<file path="config.mk">
export PLATFORM = asap7
export DESIGN_NAME = execution_sequencer_flat
export DESIGN_NICKNAME = d
export VERILOG_FILES = /design/src/rtl/exec_pkg.sv /design/src/rtl/execution_sequencer_if.sv /design/src/rtl/exec_timeout_ctr.sv /design/src/rtl/execution_sequencer.sv /design/src/flat_wrapper.sv
export SDC_FILE = /design/constraint.sdc
export NUM_CORES = 1
export LEC_CHECK = 0
export BUFFER_PORTS_ARGS = -buffer_cell BUFx4_ASAP7_75t_R
export CAP_MARGIN = 20
export CORE_ASPECT_RATIO = 0.8
export CORE_MARGIN = 1
export CORE_UTILIZATION = 40
export CORNER = TC
export DETAILED_ROUTE_END_ITERATION = 12
export PLACE_DENSITY = 0.63
export SYNTH_ARGS = -nofsm -noshare
export SYNTH_HDL_FRONTEND = slang
export SYNTH_SLANG_ARGS = --single-unit
</file>
<file path="constraint.sdc">
# times in ps, capacitances in fF
create_clock -name clk -period 380 [get_ports clk]
set_input_delay 114 -clock clk [delete_from_list [all_inputs] [get_ports clk]]
set_output_delay 114 -clock clk [all_outputs]
set_load 2 [all_outputs]
</file>
<file path="src/rtl/exec_pkg.sv">
// Shared types and constants for the execution sequencer: FSM states,
// report codes and engine indices (index = cmd_class).
package exec_pkg;

    typedef enum logic [2:0] {
        ST_IDLE,
        ST_FETCH,
        ST_AUTH,
        ST_WAIT,
        ST_DONE,
        ST_ERROR
    } state_t;

    localparam logic [2:0] ERR_NONE    = 3'd0;
    localparam logic [2:0] ERR_AUTH    = 3'd1;
    localparam logic [2:0] ERR_ENGINE  = 3'd2;
    localparam logic [2:0] ERR_TIMEOUT = 3'd3;
    localparam logic [2:0] ERR_CLASS   = 3'd4;

    localparam int ENG_NVM    = 0;
    localparam int ENG_VM     = 1;
    localparam int ENG_RNG    = 2;
    localparam int ENG_ASYM   = 3;
    localparam int ENG_SYM    = 4;
    localparam int ENG_HASH   = 5;
    localparam int ENG_KEYGEN = 6;

endpackage

</file>
<file path="src/rtl/execution_sequencer_if.sv">
// Command, dispatch and report signals between the control unit, the
// sequencer and the per-resource engine FSMs.
interface execution_sequencer_if #(
    parameter int NUM_ENG = 7,
    parameter int CLASS_W = 3
);
    logic               cmd_valid;
    logic [CLASS_W-1:0] cmd_class;
    logic               cmd_needs_auth;
    logic               cmd_ready;
    logic               fetch_params;
    logic               params_loaded;
    logic               auth_start;
    logic               auth_success;
    logic               auth_fail;
    logic [NUM_ENG-1:0] eng_start;
    logic [NUM_ENG-1:0] eng_done;
    logic [NUM_ENG-1:0] eng_fail;
    logic               exec_done;
    logic               exec_error;
    logic [2:0]         err_code;
    logic               control_ack;
    logic               busy;

    modport master (
        output cmd_valid, cmd_class, cmd_needs_auth, params_loaded,
               auth_success, auth_fail, eng_done, eng_fail, control_ack,
        input  cmd_ready, fetch_params, auth_start, eng_start,
               exec_done, exec_error, err_code, busy
    );

    modport slave (
        input  cmd_valid, cmd_class, cmd_needs_auth, params_loaded,
               auth_success, auth_fail, eng_done, eng_fail, control_ack,
        output cmd_ready, fetch_params, auth_start, eng_start,
               exec_done, exec_error, err_code, busy
    );

endinterface

</file>
<file path="src/rtl/exec_timeout_ctr.sv">
// Stall watchdog counter: counts while enabled, clear wins over load,
// expired flags the last allowed cycle.
module exec_timeout_ctr #(
    parameter int TIMEOUT_CYCLES = 1024,
    parameter int CNT_W          = 10
) (
    input  logic             clk,
    input  logic             rst,
    input  logic             clr,
    input  logic             en,
    input  logic             load,
    input  logic [CNT_W-1:0] load_val,
    output logic             expired
);

    localparam logic [CNT_W-1:0] LAST = CNT_W'(TIMEOUT_CYCLES - 1);

    logic [CNT_W-1:0] tmo_cnt;

    always_ff @(posedge clk or posedge rst) begin
        if (rst) begin
            tmo_cnt <= '0;
        end else if (clr) begin
            tmo_cnt <= '0;
        end else if (load) begin
            tmo_cnt <= load_val;
        end else if (en) begin
            tmo_cnt <= tmo_cnt + 1'b1;
        end
    end

    assign expired = (tmo_cnt == LAST);

endmodule

</file>
<file path="src/rtl/execution_sequencer.sv">
// Accepts one command, fetches parameters, optionally authorizes, dispatches
// to one engine and holds a done/error report until control_ack.
//
// state    | meaning
// IDLE     | cmd_ready high, waiting for cmd_valid
// FETCH    | fetch_params issued, waiting for params_loaded
// AUTH     | auth_start issued, waiting for auth_success / auth_fail
// WAIT     | engine started, waiting for its done / fail
// DONE     | exec_done held until control_ack
// ERROR    | exec_error + err_code held until control_ack
module execution_sequencer
    import exec_pkg::*;
#(
    parameter int NUM_ENG        = 7,
    parameter int TIMEOUT_CYCLES = 1024,
    parameter int CLASS_W        = 3
) (
    input logic                  clk,
    input logic                  rst,
    execution_sequencer_if.slave bus
);

    localparam int                 TMO_W     = $clog2(TIMEOUT_CYCLES);
    localparam logic [NUM_ENG-1:0] ENG_ONE   = NUM_ENG'(1);
    localparam logic [CLASS_W:0]   NUM_ENG_W = (CLASS_W + 1)'(NUM_ENG);

    state_t             state;
    logic [CLASS_W-1:0] class_q;
    logic               auth_q;
    logic [NUM_ENG-1:0] sel_mask;
    logic               done_sel;
    logic               fail_sel;
    logic               tmo_expired;
    logic               tmo_en;
    logic               tmo_clr;

    // Only the dispatched engine's done/fail is visible to the FSM.
    always_comb begin
        sel_mask = ENG_ONE << class_q;
        done_sel = |(bus.eng_done & sel_mask);
        fail_sel = |(bus.eng_fail & sel_mask);
        tmo_en   = (state == ST_FETCH) || (state == ST_AUTH) || (state == ST_WAIT);
        tmo_clr  = 1'b0;
        case (state)
            ST_IDLE:  tmo_clr = bus.cmd_valid;
            ST_FETCH: tmo_clr = bus.params_loaded || tmo_expired;
            ST_AUTH:  tmo_clr = bus.auth_success || bus.auth_fail || tmo_expired;
            ST_WAIT:  tmo_clr = done_sel || fail_sel || tmo_expired;
            ST_DONE,
            ST_ERROR: tmo_clr = bus.control_ack;
            default:  tmo_clr = 1'b1;
        endcase
    end

    exec_timeout_ctr #(
        .TIMEOUT_CYCLES(TIMEOUT_CYCLES),
        .CNT_W         (TMO_W)
    ) u_tmo (
        .clk     (clk),
        .rst     (rst),
        .clr     (tmo_clr),
        .en      (tmo_en),
        .load    (1'b0),
        .load_val('0),
        .expired (tmo_expired)
    );

    always_ff @(posedge clk or posedge rst) begin
        if (rst) begin
            state            <= ST_IDLE;
            class_q          <= '0;
            auth_q           <= 1'b0;
            bus.cmd_ready    <= 1'b1;
            bus.fetch_params <= 1'b0;
            bus.auth_start   <= 1'b0;
            bus.eng_start    <= '0;
            bus.exec_done    <= 1'b0;
            bus.exec_error   <= 1'b0;
            bus.err_code     <= ERR_NONE;
            bus.busy         <= 1'b0;
        end else begin
            bus.fetch_params <= 1'b0;
            bus.auth_start   <= 1'b0;
            bus.eng_start    <= '0;
            case (state)
                ST_IDLE: begin
                    if (bus.cmd_valid) begin
                        class_q          <= bus.cmd_class;
                        auth_q           <= bus.cmd_needs_auth;
                        bus.cmd_ready    <= 1'b0;
                        bus.fetch_params <= 1'b1;
                        bus.busy         <= 1'b1;
                        state            <= ST_FETCH;
                    end
                end
                ST_FETCH: begin
                    if (bus.params_loaded) begin
                        if ({1'b0, class_q} >= NUM_ENG_W) begin
                            bus.exec_error <= 1'b1;
                            bus.err_code   <= ERR_CLASS;
                            state          <= ST_ERROR;
                        end else if (auth_q) begin
                            bus.auth_start <= 1'b1;
                            state          <= ST_AUTH;
                        end else begin
                            bus.eng_start <= sel_mask;
                            state         <= ST_WAIT;
                        end
                    end else if (tmo_expired) begin
                        bus.exec_error <= 1'b1;
                        bus.err_code   <= ERR_TIMEOUT;
                        state          <= ST_ERROR;
                    end
                end
                ST_AUTH: begin
                    if (bus.auth_fail) begin
                        bus.exec_error <= 1'b1;
                        bus.err_code   <= ERR_AUTH;
                        state          <= ST_ERROR;
                    end else if (bus.auth_success) begin
                        bus.eng_start <= sel_mask;
                        state         <= ST_WAIT;
                    end else if (tmo_expired) begin
                        bus.exec_error <= 1'b1;
                        bus.err_code   <= ERR_TIMEOUT;
                        state          <= ST_ERROR;
                    end
                end
                ST_WAIT: begin
                    if (fail_sel) begin
                        bus.exec_error <= 1'b1;
                        bus.err_code   <= ERR_ENGINE;
                        state          <= ST_ERROR;
                    end else if (done_sel) begin
                        bus.exec_done <= 1'b1;
                        state         <= ST_DONE;
                    end else if (tmo_expired) begin
                        bus.exec_error <= 1'b1;
                        bus.err_code   <= ERR_TIMEOUT;
                        state          <= ST_ERROR;
                    end
                end
                ST_DONE: begin
                    if (bus.control_ack) begin
                        bus.exec_done <= 1'b0;
                        bus.cmd_ready <= 1'b1;
                        bus.busy      <= 1'b0;
                        state         <= ST_IDLE;
                    end
                end
                ST_ERROR: begin
                    if (bus.control_ack) begin
                        bus.exec_error <= 1'b0;
                        bus.err_code   <= ERR_NONE;
                        bus.cmd_ready  <= 1'b1;
                        bus.busy       <= 1'b0;
                        state          <= ST_IDLE;
                    end
                end
                default: begin
                    bus.cmd_ready <= 1'b1;
                    bus.busy      <= 1'b0;
                    state         <= ST_IDLE;
                end
            endcase
        end
    end

endmodule

</file>
<file path="src/flat_wrapper.sv">
// flat-port wrapper written by rule: the top's interface ports become plain ports
module execution_sequencer_flat import exec_pkg::*;
#(
    parameter int NUM_ENG        = 7,
    parameter int TIMEOUT_CYCLES = 1024,
    parameter int CLASS_W        = 3
)
  (clk, rst, bus_cmd_valid, bus_cmd_class, bus_cmd_needs_auth, bus_params_loaded, bus_auth_success, bus_auth_fail, bus_eng_done, bus_eng_fail, bus_control_ack, bus_cmd_ready, bus_fetch_params, bus_auth_start, bus_eng_start, bus_exec_done, bus_exec_error, bus_err_code, bus_busy);
  execution_sequencer_if #(.NUM_ENG(NUM_ENG), .CLASS_W(CLASS_W)) bus_i ();
  input logic clk;
  input logic rst;
  input wire logic [$bits(bus_i.cmd_valid)-1:0] bus_cmd_valid;
  input wire logic [$bits(bus_i.cmd_class)-1:0] bus_cmd_class;
  input wire logic [$bits(bus_i.cmd_needs_auth)-1:0] bus_cmd_needs_auth;
  input wire logic [$bits(bus_i.params_loaded)-1:0] bus_params_loaded;
  input wire logic [$bits(bus_i.auth_success)-1:0] bus_auth_success;
  input wire logic [$bits(bus_i.auth_fail)-1:0] bus_auth_fail;
  input wire logic [$bits(bus_i.eng_done)-1:0] bus_eng_done;
  input wire logic [$bits(bus_i.eng_fail)-1:0] bus_eng_fail;
  input wire logic [$bits(bus_i.control_ack)-1:0] bus_control_ack;
  output wire logic [$bits(bus_i.cmd_ready)-1:0] bus_cmd_ready;
  output wire logic [$bits(bus_i.fetch_params)-1:0] bus_fetch_params;
  output wire logic [$bits(bus_i.auth_start)-1:0] bus_auth_start;
  output wire logic [$bits(bus_i.eng_start)-1:0] bus_eng_start;
  output wire logic [$bits(bus_i.exec_done)-1:0] bus_exec_done;
  output wire logic [$bits(bus_i.exec_error)-1:0] bus_exec_error;
  output wire logic [$bits(bus_i.err_code)-1:0] bus_err_code;
  output wire logic [$bits(bus_i.busy)-1:0] bus_busy;
  assign bus_i.cmd_valid = bus_cmd_valid;
  assign bus_i.cmd_class = bus_cmd_class;
  assign bus_i.cmd_needs_auth = bus_cmd_needs_auth;
  assign bus_i.params_loaded = bus_params_loaded;
  assign bus_i.auth_success = bus_auth_success;
  assign bus_i.auth_fail = bus_auth_fail;
  assign bus_i.eng_done = bus_eng_done;
  assign bus_i.eng_fail = bus_eng_fail;
  assign bus_i.control_ack = bus_control_ack;
  assign bus_cmd_ready = bus_i.cmd_ready;
  assign bus_fetch_params = bus_i.fetch_params;
  assign bus_auth_start = bus_i.auth_start;
  assign bus_eng_start = bus_i.eng_start;
  assign bus_exec_done = bus_i.exec_done;
  assign bus_exec_error = bus_i.exec_error;
  assign bus_err_code = bus_i.err_code;
  assign bus_busy = bus_i.busy;
  execution_sequencer #(.NUM_ENG(NUM_ENG), .TIMEOUT_CYCLES(TIMEOUT_CYCLES), .CLASS_W(CLASS_W)) u_core (.clk(clk), .rst(rst), .bus(bus_i));
endmodule
</file>
---- Yosys cells after proc, flatten, opt, wreduce, memory -nomap -nowiden ----
Index checks and enable logic that the tools add are counted.
storage, ports and cells
  bits in registers ....................... 33
  bits in latches ......................... 0
  bits in writable memories ............... 0
  memory bits (read-only) ................. 0
  output and inout bits ................... 16
  logic and storage cells ................. 104
  memories ................................ 0
cells by class
  add/sub/neg operators ................... 1
  $mul .................................... 0
  div/mod/pow operators ................... 0
  $lt $le $gt $ge ......................... 1
  equal/unequal tests ..................... 15
  shift-type cells ........................ 1
  muxes and demuxes ....................... 51
  bitwise operators ....................... 3
  reductions and logical operators ........ 20
operators with widths
  kind                   number
  $mux 3                 16
  $mux 7                 5
  $mux 1                 20
  $mux 10                2
  $pmux 3 s5             1
  $and 7x7->7            2
  $pmux 7 s2             1
  $reduce_or 7->1        2
  $pmux 3 s4             1
  $add 10x1->10 const B  1
  $eq 10x10->1 const B   1
  $ne 3x3->1 const B     3
  $ne 2x2->1 const B     4
  $logic_or 1x1->1       7
  $shl 1x3->7 const A    1
  $eq 3x2->1 const B     2
  $eq 3x3->1 const B     2
  $pmux 1 s3             2
  $pmux 1 s5             1
  $reduce_and 5->1       1
  $ne 2x1->1 const B     2
  $pmux 1 s4             1
  $reduce_and 2->1       2
  $reduce_and 4->1       1
  10 further kinds       11

---- Depth between registers and ports, before layout ----
Gate-level depths: netlist of run 1.
  word-level depth ........................ 7
  mapped depth ............................ 8
  gate-level depth less buffers ........... 7

---- By module ----
A second synthesis of run 1 with hierarchy kept.
unflattened totals
  cell total of the unflattened synthesis .. 239
  area, all modules ....................... 30.939 µm²
modules (own cells, without submodules)
  module               instances  cells an instance  area each (µm²)  sequential area each (µm²)
  execution_sequencer  1          173                21.797           8.719
  exec_timeout_ctr     1          66                 9.142            3.791

---- Worst setup path before layout of run 1 ----
OpenSTA, ideal clock, no wires.
  kind .................................... input-to-reg
  from .................................... input bus_eng_fail[4]
  to ...................................... register u_core.u_tmo.tmo_cnt[1]
  setup time .............................. 20.6 ps
  data arrival time ....................... 295.9 ps
  setup slack ............................. 63.5 ps
  stages on the path ...................... 7
  buffers on the path ..................... 0
  path through ............................ AND2x4 -> AO21x1 -> AOI221x1 -> NAND3x1 -> OA21x2 -> AOI21x1 -> AND3x2
between the ends
  longest elaborated chain between the ends .. 6
RTL lines
  what                                          line                       text
  start, declared                               flat_wrapper.sv:19         input wire logic [$bits(bus_i.eng_fail)-1:0] bus_eng_fail;
  $and 7x7->7 (*)                               execution_sequencer.sv:41  fail_sel = |(bus.eng_fail & sel_mask);
  $reduce_or 7->1 (*)                           execution_sequencer.sv:41
  $logic_or 1x1->1 (*) (2 in series)            execution_sequencer.sv:48  ST_WAIT: tmo_clr = done_sel || fail_sel || tmo_expired;
  $pmux 1 s5 (*)                                execution_sequencer.sv:44  case (state)
  $mux 10 or $reduce_bool 2->1 (tied branches)  n/a
  end signal, assigned                          exec_timeout_ctr.sv:26     tmo_cnt <= load_val;
  end signal, assigned                          exec_timeout_ctr.sv:28     tmo_cnt <= tmo_cnt + 1'b1;
  end, declared                                 exec_timeout_ctr.sv:18     logic [CNT_W-1:0] tmo_cnt;
Mark *: on every way between the ends. The rest lies on a longest branch, timed or not.
A chain may end at the register's enable or synchronous reset.

---- Worst setup path after layout of run 1 ----
  from .................................... register u_core.class_q[0]
  to ...................................... register u_core.u_tmo.tmo_cnt[3]
between the ends
  longest elaborated chain between the ends .. 7
RTL lines
  what                                          line                                                  text
  start, declared                               execution_sequencer.sv:28                             logic [CLASS_W-1:0] class_q;
  start signal, assigned                        execution_sequencer.sv:88                             class_q <= bus.cmd_class;
  $shl 1x3->7 (*)                               execution_sequencer.sv:39                             sel_mask = ENG_ONE << class_q;
  $and 7x7->7 (on tied branches)                execution_sequencer.sv:40, execution_sequencer.sv:41
  $reduce_or 7->1 (on tied branches)            execution_sequencer.sv:40, execution_sequencer.sv:41
  $logic_or 1x1->1 (*) (2 in series)            execution_sequencer.sv:48
  $pmux 1 s5 (*)                                execution_sequencer.sv:44
  $mux 10 or $reduce_bool 2->1 (tied branches)  n/a
Marks and branches as above.

==> flow_summary.toml, run 1 <==
[sta]
relSlewSlack_pct = 64.2
final_period_minus_worst_setup_slack_ps = 346
report.final.setup_viol = 0
final.setup.tns_ps = 0
fin_skew_ps = 4.78
final_min_period_over_clock_period_pct = 91.0
final-hold-violation-count = 0
setup_repair_after_global_routing_missed_its_margin = "false"
worst-slew-pin-transition_ps = 115
clock.fmax_ghz = 2.89
slew_viol_final = 0

[global_route]
grt_start_max_net_pins = 21
global_route_wire_length_before_repair_um = 909
grt_use_total_pct = 6.22
grt.overflow.total = 0
grt_pass1_vias = 2037

[routing]
wl_m3_um = 233
route.detailed.drc = 0
m4_wirelength_um = 58
vias = 2174
detail_route.first_pass.iterations = 4
m2Wirelength_um = 233
routed_wirelength_um = 561
avg_vias_per_cell = 6.34
dr.first_iter.drc_count = 62
post_drt_wl_per_cell_um = 1.64
route.antenna.remaining_nets = 0

[clock_network]
cts.repair_timing.setup_buffer_count = 0
cts.sink_count = 33
root_buffer = "BUFx2"
tritoncts = "done"
max-clock-path-buffers = 2
cts_inserted_buffers = 5
clkSlewWorstSetupHoldPaths_ps = 30
htree_num_levels = 2
cts_repair_resize_count = 0
postCtsHoldBufs = 0
clk_latency_ps = 51

[job]
max-cap-violations = 0

[pwr]
cellLeakagePower_nw = 26.9
cellPowerDensity_nw_per_um2 = 13400
design_power_total_mw = 0.494
irDropWorstVdd_v = 0.00328

[synth]
synth_ff_type = "DFFASRHQNx1"
synth_async_sr_flop_share_pct = 100
yosys.cell_types.count = 38
avgSynthCellArea_um2 = 0.141
yosysWarningCount = 1
synth-seq-area-share_pct = 42.3
netlist_area_um2 = 29.6
synthesis.instances = 209
ys_ff_latch = 33

[setup_path]
worstPathRequired_ps = 414
crit_type = "flop to flop"
crit_fanout = 10
setup.worst_path.end_class = "flop"
cpMaxStageDelayCell = "DFFASRHQNx1"
worstSetupStartpointType = "flop"
timing.critical_path.arrival_ps = 380
path_cells = "AND2x4 > AO21x1 > AOI221x1 > NAND3x1 > OA21x2 > AOI21x1 > AND3x2"
critical-path-max-stage-delay_ps = 104

[die]
die-area_um2 = 113
die_y_extent_um = 9.69
floorplan.rows = 28
design.core.area_um2 = 72.3
die_wd_um = 11.6
floorplan.initialDensity_pct = 40.9
design.portCount = 41

[placement]
io_buffers = 40
dp.final_hpwl_um = 445
gpl.final_weighted_congestion = 0.556
postPlaceCellArea_um2 = 36.4

[run_status]
outcome = "completed"

[hold_path]
hp-class = "flop to flop"

[final_layout]
layout_area_growth_over_synthesis_pct = 25.1
antenna_diode_count = 0
design_area_um2 = 37.0
num-nets-final = 312
final_layout_size_suffix_gt1_share_pct = 35.5
[layout make-up]
type,instances,area (µm²)
clock buffers,7,0.612
fillers,416,35.3
inverters,34,1.52
multi-input cells,134,14.6
flip-flops and latches,33,12.5
well taps,56,1.63
tie cells,33,1.44
repair buffers,46,4.67
[through the flow]
stage / utilization (%) / std cells / hold slack (ps) / worst slack, ps
4_1_cts: 51.2 / 343 / 55.4 / 34.7
3_5_place_dp: 50.3 / 336 / 56.9 / 19.7
5_1_grt: 51.2 / 343 / 57.5 / 23.6
3_3_place_gp: 50.3 / 336 / 56.9 / 23.9
6_report: 51.2 / 343 / 55.3 / 34.0
2_1_floorplan: - / 241 / 54.7 / 63.5
[synth_stat cells, types with 4 or more instances]
| master | n | area [µm²] |
|---|---|---|
| AOI21x1 | 5 | 0.583 |
| OR3x1 | 12 | 1.05 |
| OA21x2 | 8 | 0.816 |
| OR4x1 | 4 | 0.408 |
| BUFx6f | 5 | 0.729 |
| NAND2x1 | 8 | 0.700 |
| DFFASRHQNx1 | 33 | 12.5 |
| XOR2x2 | 4 | 0.642 |
| AND4x1 | 6 | 0.612 |
| AND2x2 | 10 | 0.875 |
| AND3x1 | 11 | 0.962 |
| INVx1 | 33 | 1.44 |
| AND3x2 | 5 | 0.510 |
| OAI21x1 | 4 | 0.467 |
| AO21x1 | 14 | 1.22 |
| NOR2x1 | 8 | 0.700 |
[state kept, by name (all words and copies together) (netlist names)]
signal / cells
u_core.auth_q: 1
u_core.bus.auth_start: 1
u_core.bus.busy: 1
u_core.bus.cmd_ready: 1
u_core.bus.eng_start: 7
u_core.bus.err_code: 3
u_core.bus.exec_done: 1
u_core.bus.exec_error: 1
u_core.bus.fetch_params: 1
u_core.class_q: 3
u_core.state: 3
u_core.u_tmo.tmo_cnt: 10
[worst max-delay path: cells and delay by family (launching register included)]
kind | cells | cell delay, ps
flops | 1 | 104
simple gates | 3 | 104
compound gates | 4 | 118
[kinds of logic (layout without fill, tap and decap cells)]
group | count (synthesis) | count (layout) | synth area share, %
simple gates | 78 | 78 | 25.9
compound gates | 51 | 51 | 20.8
buf+inv | 41 | 87 | 8.14
flops | 33 | 33 | 42.3
xor+xnor | 5 | 5 | 2.71
other cells | 1 | 33 | 0.148
[path summary, 6_finish.rpt]
kind	endpoint	from	slack, ps	cells after the start
worst max-delay path	u_core.u_tmo.tmo_cnt[3]$_DFFE_PP0P_	u_core.class_q[0]$_DFFE_PP0P_	34	7
worst min-delay path	u_core.bus.err_code[2]$_DFFE_PP0P_	u_core.bus.err_code[2]$_DFFE_PP0P_	55	1
worst max register to register	u_core.u_tmo.tmo_cnt[3]$_DFFE_PP0P_	u_core.class_q[0]$_DFFE_PP0P_	34	7
worst min register to register	u_core.bus.err_code[2]$_DFFE_PP0P_	u_core.bus.err_code[2]$_DFFE_PP0P_	55	1
max in group asynchronous	u_core.bus.cmd_ready$_DFFE_PP1P_	rst	196	3
min in group asynchronous	u_core.u_tmo.tmo_cnt[1]$_DFFE_PP0P_	rst	92	2
[power breakdown]
| group | switching (mW) | internal (mW) | leakage [nW] | total [mW] |
|---|---|---|---|---|
| combinational | 0.157 | 0.139 | 21.1 | 0.297 |
| sequential | 0.0273 | 0.114 | 5.14 | 0.141 |
| clock | 0.0317 | 0.0247 | 0.648 | 0.0564 |
| total | 0.216 | 0.278 | 26.9 | 0.494 |
[routing by layer]
layer / GRT usage (%) / vias up / part of all wire, %
M1: - / 844 / -
M7: 0 / - / 0
M4: 2.66 / 38 / 10
M5: 2.98 / 2 / 6.2
M2: 14.5 / 1159 / 42
M3: 10.7 / 131 / 42
M6: 0 / 0 / 0
[placed cells by master, fill, tap and decap left out, drive strengths merged, types with 2 or more instances in the layout]
cell type,count
NAND2,10
AND3,16
BUF,53
INV,34
TIEHI,33
AO21,14
DFFASRHQN,33
OA22,3
AND2,13
OR2,2
OAI21,4
OR3,12
OAI22,2
AO32,2
AOI211,3
NAND3,3
XOR2,4
OR4,6
AOI221,2
OA21,8
AOI21,5
NOR2,8
AND4,8
OA211,3
(Power assumes the default switching activity.)
==> run 2: changes to the inputs <==
- ABC_AREA: default -> 1
- BUFFER_PORTS_ARGS: -buffer_cell BUFx4_ASAP7_75t_R -> -buffer_cell BUFx2_ASAP7_75t_R
- PLACE_DENSITY: 0.63 -> 0.62
- SYNTH_HIERARCHICAL: default -> 1
- SYNTH_MINIMUM_KEEP_SIZE: default -> 0
==> flow_summary.toml, run 2 <==
[routing]
m2Wirelength_um = 337
vias = 2719
post_drt_wl_per_cell_um = 1.58
routed_wirelength_um = 734
route.antenna.remaining_nets = 0
wl_m3_um = 319
dr.max_layer_used = "M5"
avg_vias_per_cell = 5.86
detail_route.first_pass.iterations = 4
route.detailed.drc = 0
m4_wirelength_um = 56
dr.first_iter.drc_count = 54

[final_layout]
final_cells = 464
reg.largest.list = "u_core/u_tmo/tmo_cnt: 10 flops, u_core/bus.eng_start: 7 flops"
num-nets-final = 426
largest_register = "u_core/u_tmo/tmo_cnt"
mostFrequentLayoutCell = "INVx1"
antenna_diode_count = 0
regArea_um2 = 12.5
most_frequent_cells_in_the_layout = "INVx1, BUFx2, DFFASRHQNx1, TIEHIx1, BUFx3"
multi_input_comb_area_um2 = 20.2
layout_area_growth_over_synthesis_pct = 26.9
final_layout_size_suffix_gt1_share_pct = 34.6
fillerInstances = 508
post-route-util_pct = 52.1
largest_reg_flops = 10

[die]
die-area_um2 = 133
floorplan.rows = 31
die_y_extent_um = 10.5
floorplan.initialDensity_pct = 41.0
design.core.area_um2 = 88.6
design.portCount = 41
die_wd_um = 12.7

[setup_path]
worstSetupStartpointType = "flop"
startpoint = "u_core/u_tmo/tmo_cnt[5]$_DFFE_PP0P_"
worstPathRequired_ps = 415
timing.rr.end = "u_core/u_tmo/tmo_cnt[0]$_DFFE_PP0P_"
cp_num_buf_inv = 4
r2r-start = "u_core/u_tmo/tmo_cnt[5]$_DFFE_PP0P_"
endpoint = "u_core/u_tmo/tmo_cnt[0]$_DFFE_PP0P_"
timing.critical_path.arrival_ps = 399
cpMaxStageDelayCell = "DFFASRHQNx1"
crit_top_cell = "NAND2x1"
setup.worst_path.end_class = "flop"
crit_type = "flop to flop"
ff2ff_path_depth = 14
crit_fanout = 4
regToRegSetupSlack_ps = 16
critical-path-top-delay-family = "simple AND/OR/NAND/NOR gates"
path_cells = "NOR2x2 > NAND2x1 > NOR2x1 > NAND3x1 > INVx2 > INVx3 > OA21x2 > NAND2x1 > NOR3x1 > OAI21x1 > INVx1 > AND3x2 > BUFx3 > AO22x1"
critical-path-max-stage-delay_ps = 72
critical_path_cell_count = 14

[synth]
yosys-top-cells-count = "INVx1, DFFASRHQNx1, NAND2x1, OAI21x1, NOR2x1"
synth-seq-area-share_pct = 34.4
portion_of_synthesized_cell_area_occupied_by_the_leading_cell_type_pct = 34.4
yosys.cell_types.count = 39
post-synth-top-area-cell = "DFFASRHQNx1"
yosysWarningCount = 34
ys_top_cells_by_area = "DFFASRHQNx1, OAI21x1, NAND2x1, INVx1, NOR2x1"
synthesis.instances = 283
synthMostInstantiatedCell = "INVx1"
avgSynthCellArea_um2 = 0.128
synth_ff_type = "DFFASRHQNx1"
ys_ff_latch = 33
netlist_area_um2 = 36.4
synth_async_sr_flop_share_pct = 100

[global_route]
grt_use_total_pct = 6.95
grt.overflow.total = 0
global_route_wire_length_before_repair_mm = 1.19
grt_pass1_vias = 2542
grt_start_max_net_pins = 14

[placement]
placed_cells_incl_taps = 455
gpl.final_weighted_congestion = 0.571
io_buffers = 40
dp.final_hpwl_um = 611

[sta]
slew_viol_final = 0
final_period_minus_worst_setup_slack_ps = 364
worst-slew-pin-transition_ps = 126
final-hold-violation-count = 0
fin_skew_ps = 4.69
setup_repair_after_global_routing_missed_its_margin = "false"
final_min_period_over_clock_period_pct = 95.7
relSlewSlack_pct = 60.5
report.final.setup_viol = 0
clock.fmax_ghz = 2.75

[pwr]
irDropWorstVdd_v = 0.00624
cellPowerDensity_nw_per_um2 = 15000
share_clk_of_total_power_pct = 9.1
swShare_pct = 47.6
share_seq_of_total_power_pct = 23.6
net-switching-power_mw = 0.330
cellLeakagePower_nw = 34.2
p_int_mw = 0.364
combinationalPowerShare_pct = 67.3

[clock_network]
htree_num_levels = 2
clk_latency_ps = 52
cts.sink_count = 33
cts_inserted_buffers = 5
postCtsHoldBufs = 0
clkSlewWorstSetupHoldPaths_ps = 32
tritoncts = "done"
root_buffer = "BUFx2"
max-clock-path-buffers = 2

[run_status]
outcome = "completed"

[hold_path]
hp-class = "flop to flop"

[job]
max-cap-violations = 0
run 2: cell types whose count changed in the layout (fill, tap and decap cells not counted), moves of 7 or more:
cell / change
BUFx2: +39
INVx1: +14
BUFx4: -40
TIELOx1: +13
NAND2x1: +19
OR3x1: -7
OAI21x1: +20
BUFx3: +26
NOR2x1: +14
run 2: worst min-delay path by stage:
stage / from / to / slack, ps / cells after the start
2_1_floorplan: u_core/u_tmo/tmo_cnt[3]$_DFFE_PP0P_ / u_core/u_tmo/tmo_cnt[3]$_DFFE_PP0P_ / 59 / 1
3_3_place_gp: u_core/bus.busy$_DFFE_PP0P_ / u_core/bus.busy$_DFFE_PP0P_ / 70 / 2
3_5_place_dp: u_core/bus.busy$_DFFE_PP0P_ / u_core/bus.busy$_DFFE_PP0P_ / 71 / 2
4_1_cts: u_core/bus.busy$_DFFE_PP0P_ / u_core/bus.busy$_DFFE_PP0P_ / 69 / 2
5_1_grt: u_core/bus.busy$_DFFE_PP0P_ / u_core/bus.busy$_DFFE_PP0P_ / 72 / 2
6_report: u_core/bus.busy$_DFFE_PP0P_ / u_core/bus.busy$_DFFE_PP0P_ / 70 / 2
run 2: final cells by class:
type                            instances  share of cell area, %
Clock buffer                            6                   1.23
Clock inverter                          2                  0.316
Inverter                               55                   5.88
Multi-Input combinational cell        185                   43.7
Sequential cell                        33                   27.1
Tap cell                               62                   3.92
Tie cell                               46                   4.36
Timing Repair Buffer                   75                   13.5
run 2: timing repair:
| item | 4_1_cts | 5_1_grt |
|---|---|---|
| hold endpoints to repair | 0 | 0 |
| setup buffers | 0 | 1 |
| resized for setup | 0 | 2 |
| setup endpoints to repair | 0 | 6 |
run 2: cell families after synthesis:
family / count (synthesis) / share of synthesized area [%]
other: 3 / 0.361
and+or+nand+nor: 112 / 32.7
xor gates and xnor gates: 2 / 0.922
buffers and inverters: 62 / 9.82
DFF: 33 / 34.4
AOI/OAI and AO/OA: 71 / 21.8
run 2: power groups by stage:
stage	clock network (mW)	logic, mW	registers (mW)
2_1_floorplan	0	0.359	0.176
3_3_place_gp	0	0.457	0.169
3_5_place_dp	0	0.460	0.170
4_1_cts	0.0644	0.461	0.167
5_1_grt	0.0676	0.489	0.166
6_report	0.0634	0.467	0.164
run 2: stage by stage:
step | TNS (ps) | setup WS (ps) | total power [mW] | instance area [µm²] | hold slack (ps)
floorplan | -49.2 | -12.7 | 0.535 | 38.3 | 58.9
global placement | 0 | 3.57 | 0.626 | 45.2 | 69.9
detailed placement | -1.56 | -1.56 | 0.630 | 45.2 | 70.7
CTS | 0 | 1.55 | 0.692 | 46.0 | 69.0
global route | 0 | 3.18 | 0.722 | 46.1 | 71.8
finish | 0 | 16.3 | 0.694 | 46.1 | 69.8
run 2: metal layers:
metal / vias to the layer above / GRT usage, %
M1: 1097 / -
M2: 1484 / 18.1
M3: 119 / 12.2
M4: 19 / 1.96
M5: 0 / 1.79
M6: 0 / 0
M7: - / 0
run 2: worst min-delay path, cell delays in order, from the launching register on:
cell and delay [ps]:
DFFASRHQNx1 57, INVx1 12, AO21x1 21
==> run 3: changes to the inputs <==
- PLACE_DENSITY: 0.62 -> 0.64
- clock period: 380 -> 320 ps (I/O delays scaled with it)
==> flow_summary.toml, run 3 (synthesis results as in run 2) <==
[setup_path]
timing.critical_path.arrival_ps = 392
cpMaxStageDelayCell = "DFFASRHQNx1"
worstSetupStartpointType = "flop"
crit_fanout = 7
regToRegSetupSlack_ps = -36
critical-path-max-stage-delay_ps = 74
path_cells = "BUFx6f > NAND2x2 > NOR2x1 > BUFx3 > NAND2x1 > NAND2x1 > NOR2x2 > AOI21x1 > NOR3x1 > OAI21x1 > INVx2 > AND3x4 > BUFx6f > OAI21x1 > AND2x2"
worstPathRequired_ps = 356
crit_type = "flop to flop"
setup.worst_path.end_class = "flop"

[final_layout]
final_layout_size_suffix_gt1_share_pct = 43.6
antenna_diode_count = 0
reg.largest.list = "u_core/u_tmo/tmo_cnt: 10 flops, u_core/bus.eng_start: 7 flops"
largest_reg_flops = 10
layout_area_growth_over_synthesis_pct = 42.2
most_frequent_cells_in_the_layout = "BUFx3, INVx1, BUFx2"
num-nets-final = 476
design_area_um2 = 51.7
mostFrequentLayoutCell = "BUFx3"
largest_register = "u_core/u_tmo/tmo_cnt"

[run_status]
failing_checks = "negative setup slack"
outcome = "complete, but fails checks"

[clock_network]
tritoncts = "done"
cts.sink_count = 33
postCtsHoldBufs = 0
max-clock-path-buffers = 2
cts_inserted_buffers = 5
htree_num_levels = 2
clkSlewWorstSetupHoldPaths_ps = 37
root_buffer = "BUFx2"
clk_latency_ps = 54

[global_route]
global_route_wire_length_before_repair_mm = 1.26
grt_pass1_vias = 2702
grt_start_max_net_pins = 16
grt_use_total_pct = 7.35
grt.overflow.total = 0

[sta]
fin_skew_ps = 6.60
slew_viol_final = 0
whs_ps = 54.2
report.final.setup_viol = 14
final.setup.worst_slack_ps = -36.4
final_min_period_over_clock_period_pct = 111
relSlewSlack_pct = 72.2
worst-slew-pin-transition_ps = 88.9
final_period_minus_worst_setup_slack_ps = 356
clock.fmax_ghz = 2.81
final-hold-violation-count = 0
setup_repair_after_global_routing_missed_its_margin = "true"

[pwr]
cellLeakagePower_nw = 42.6
net-switching-power_mw = 0.429
p_int_mw = 0.545
irDropWorstVdd_v = 0.00695
swShare_pct = 44.0
share_seq_of_total_power_pct = 19.5
share_clk_of_total_power_pct = 9.3
cellPowerDensity_nw_per_um2 = 18800
combinationalPowerShare_pct = 71.2

[die]
die_y_extent_um = 10.5
die_wd_um = 12.7
design.core.area_um2 = 88.6
floorplan.rows = 31
design.portCount = 41
floorplan.initialDensity_pct = 41.0
die-area_um2 = 133

[placement]
postPlaceCellArea_um2 = 48.0
gpl.final_weighted_congestion = 0.552
io_buffers = 40
dp.final_hpwl_um = 622

[routing]
route.detailed.drc = 0
routed_wirelength_um = 783
vias = 2930
detail_route.first_pass.iterations = 3
dr.first_iter.drc_count = 65
avg_vias_per_cell = 5.70
route.antenna.remaining_nets = 0
post_drt_wl_per_cell_um = 1.52

[hold_path]
hp-class = "input port to asynchronous set/reset pin"

[job]
max-cap-violations = 0
[run 3: area by class of cell]
class / count / area (µm²)
inverter: 55 / 2.73
tap: 62 / 1.81
fill: 492 / 36.9
timing repair inverter: 1 / 0.0729
clock buffer: 7 / 0.773
tie: 46 / 2.01
clock inverter: 1 / 0.0875
timing repair buffer: 124 / 10.8
sequential: 33 / 12.5
multi-input combinational: 185 / 20.9
[run 3: power by group through the flow]
stage               Clock (mW)  Combinational [mW]  Sequential, mW
global route            0.0943               0.724           0.192
floorplan                    0               0.426           0.209
global placement             0               0.622           0.194
detailed placement           0               0.626           0.194
CTS                     0.0907               0.652           0.190
finish                  0.0901               0.693           0.190
[run 3: timing repair]
action,CTS,global route
gates cloned,1,0
setup buffers,7,15
pin swaps,11,29
endpoints found under the setup margin,10,14
gates resized for setup,11,10
[run 3: path summary, 6_finish.rpt]
kind	start	end	cells past startpoint
max in group asynchronous	rst	u_core/bus.eng_start[3]$_DFF_PP0_	3
worst min register to register	u_core/bus.busy$_DFFE_PP0P_	u_core/bus.busy$_DFFE_PP0P_	2
min in group clk	bus_cmd_class[1]	u_core/class_q[1]$_DFFE_PP0P_	2
worst max-delay path	u_core/class_q[1]$_DFFE_PP0P_	u_core/u_tmo/tmo_cnt[1]$_DFFE_PP0P_	15
worst max register to register	u_core/class_q[1]$_DFFE_PP0P_	u_core/u_tmo/tmo_cnt[1]$_DFFE_PP0P_	15
worst min-delay path	rst	u_core/u_tmo/tmo_cnt[6]$_DFFE_PP0P_	2
[run 3: critical path: cells and delay by family (launching register included)]
kind | cells | cell delay [ps]
buffers and inverters | 4 | 78
and+or+nand+nor | 8 | 130
AOI/OAI and AO/OA | 3 | 52
DFF | 1 | 74
[run 3: metal layers]
layer / vias to the layer above / routed length (µm) / global-route usage (%)
M1: 1195 / - / -
M2: 1597 / 364 / 18.9
M3: 116 / 353 / 13.5
M4: 22 / 44 / 1.72
M5: 0 / 19 / 1.75
M6: 0 / 0 / 0
M7: - / 0 / 0
[run 3: metrics by stage]
stage	power, mW	TNS (ps)	util, %	setup slack [ps]	instances
after floorplan	0.635	-632	-	-72.7	326
after global placement	0.815	-444	54.2	-60.8	485
after detailed placement	0.820	-511	54.2	-65.6	485
after CTS	0.933	-200	56.4	-40.1	501
after global routing	1.01	-458	58.4	-49.9	514
final	0.973	-298	58.4	-36.4	514
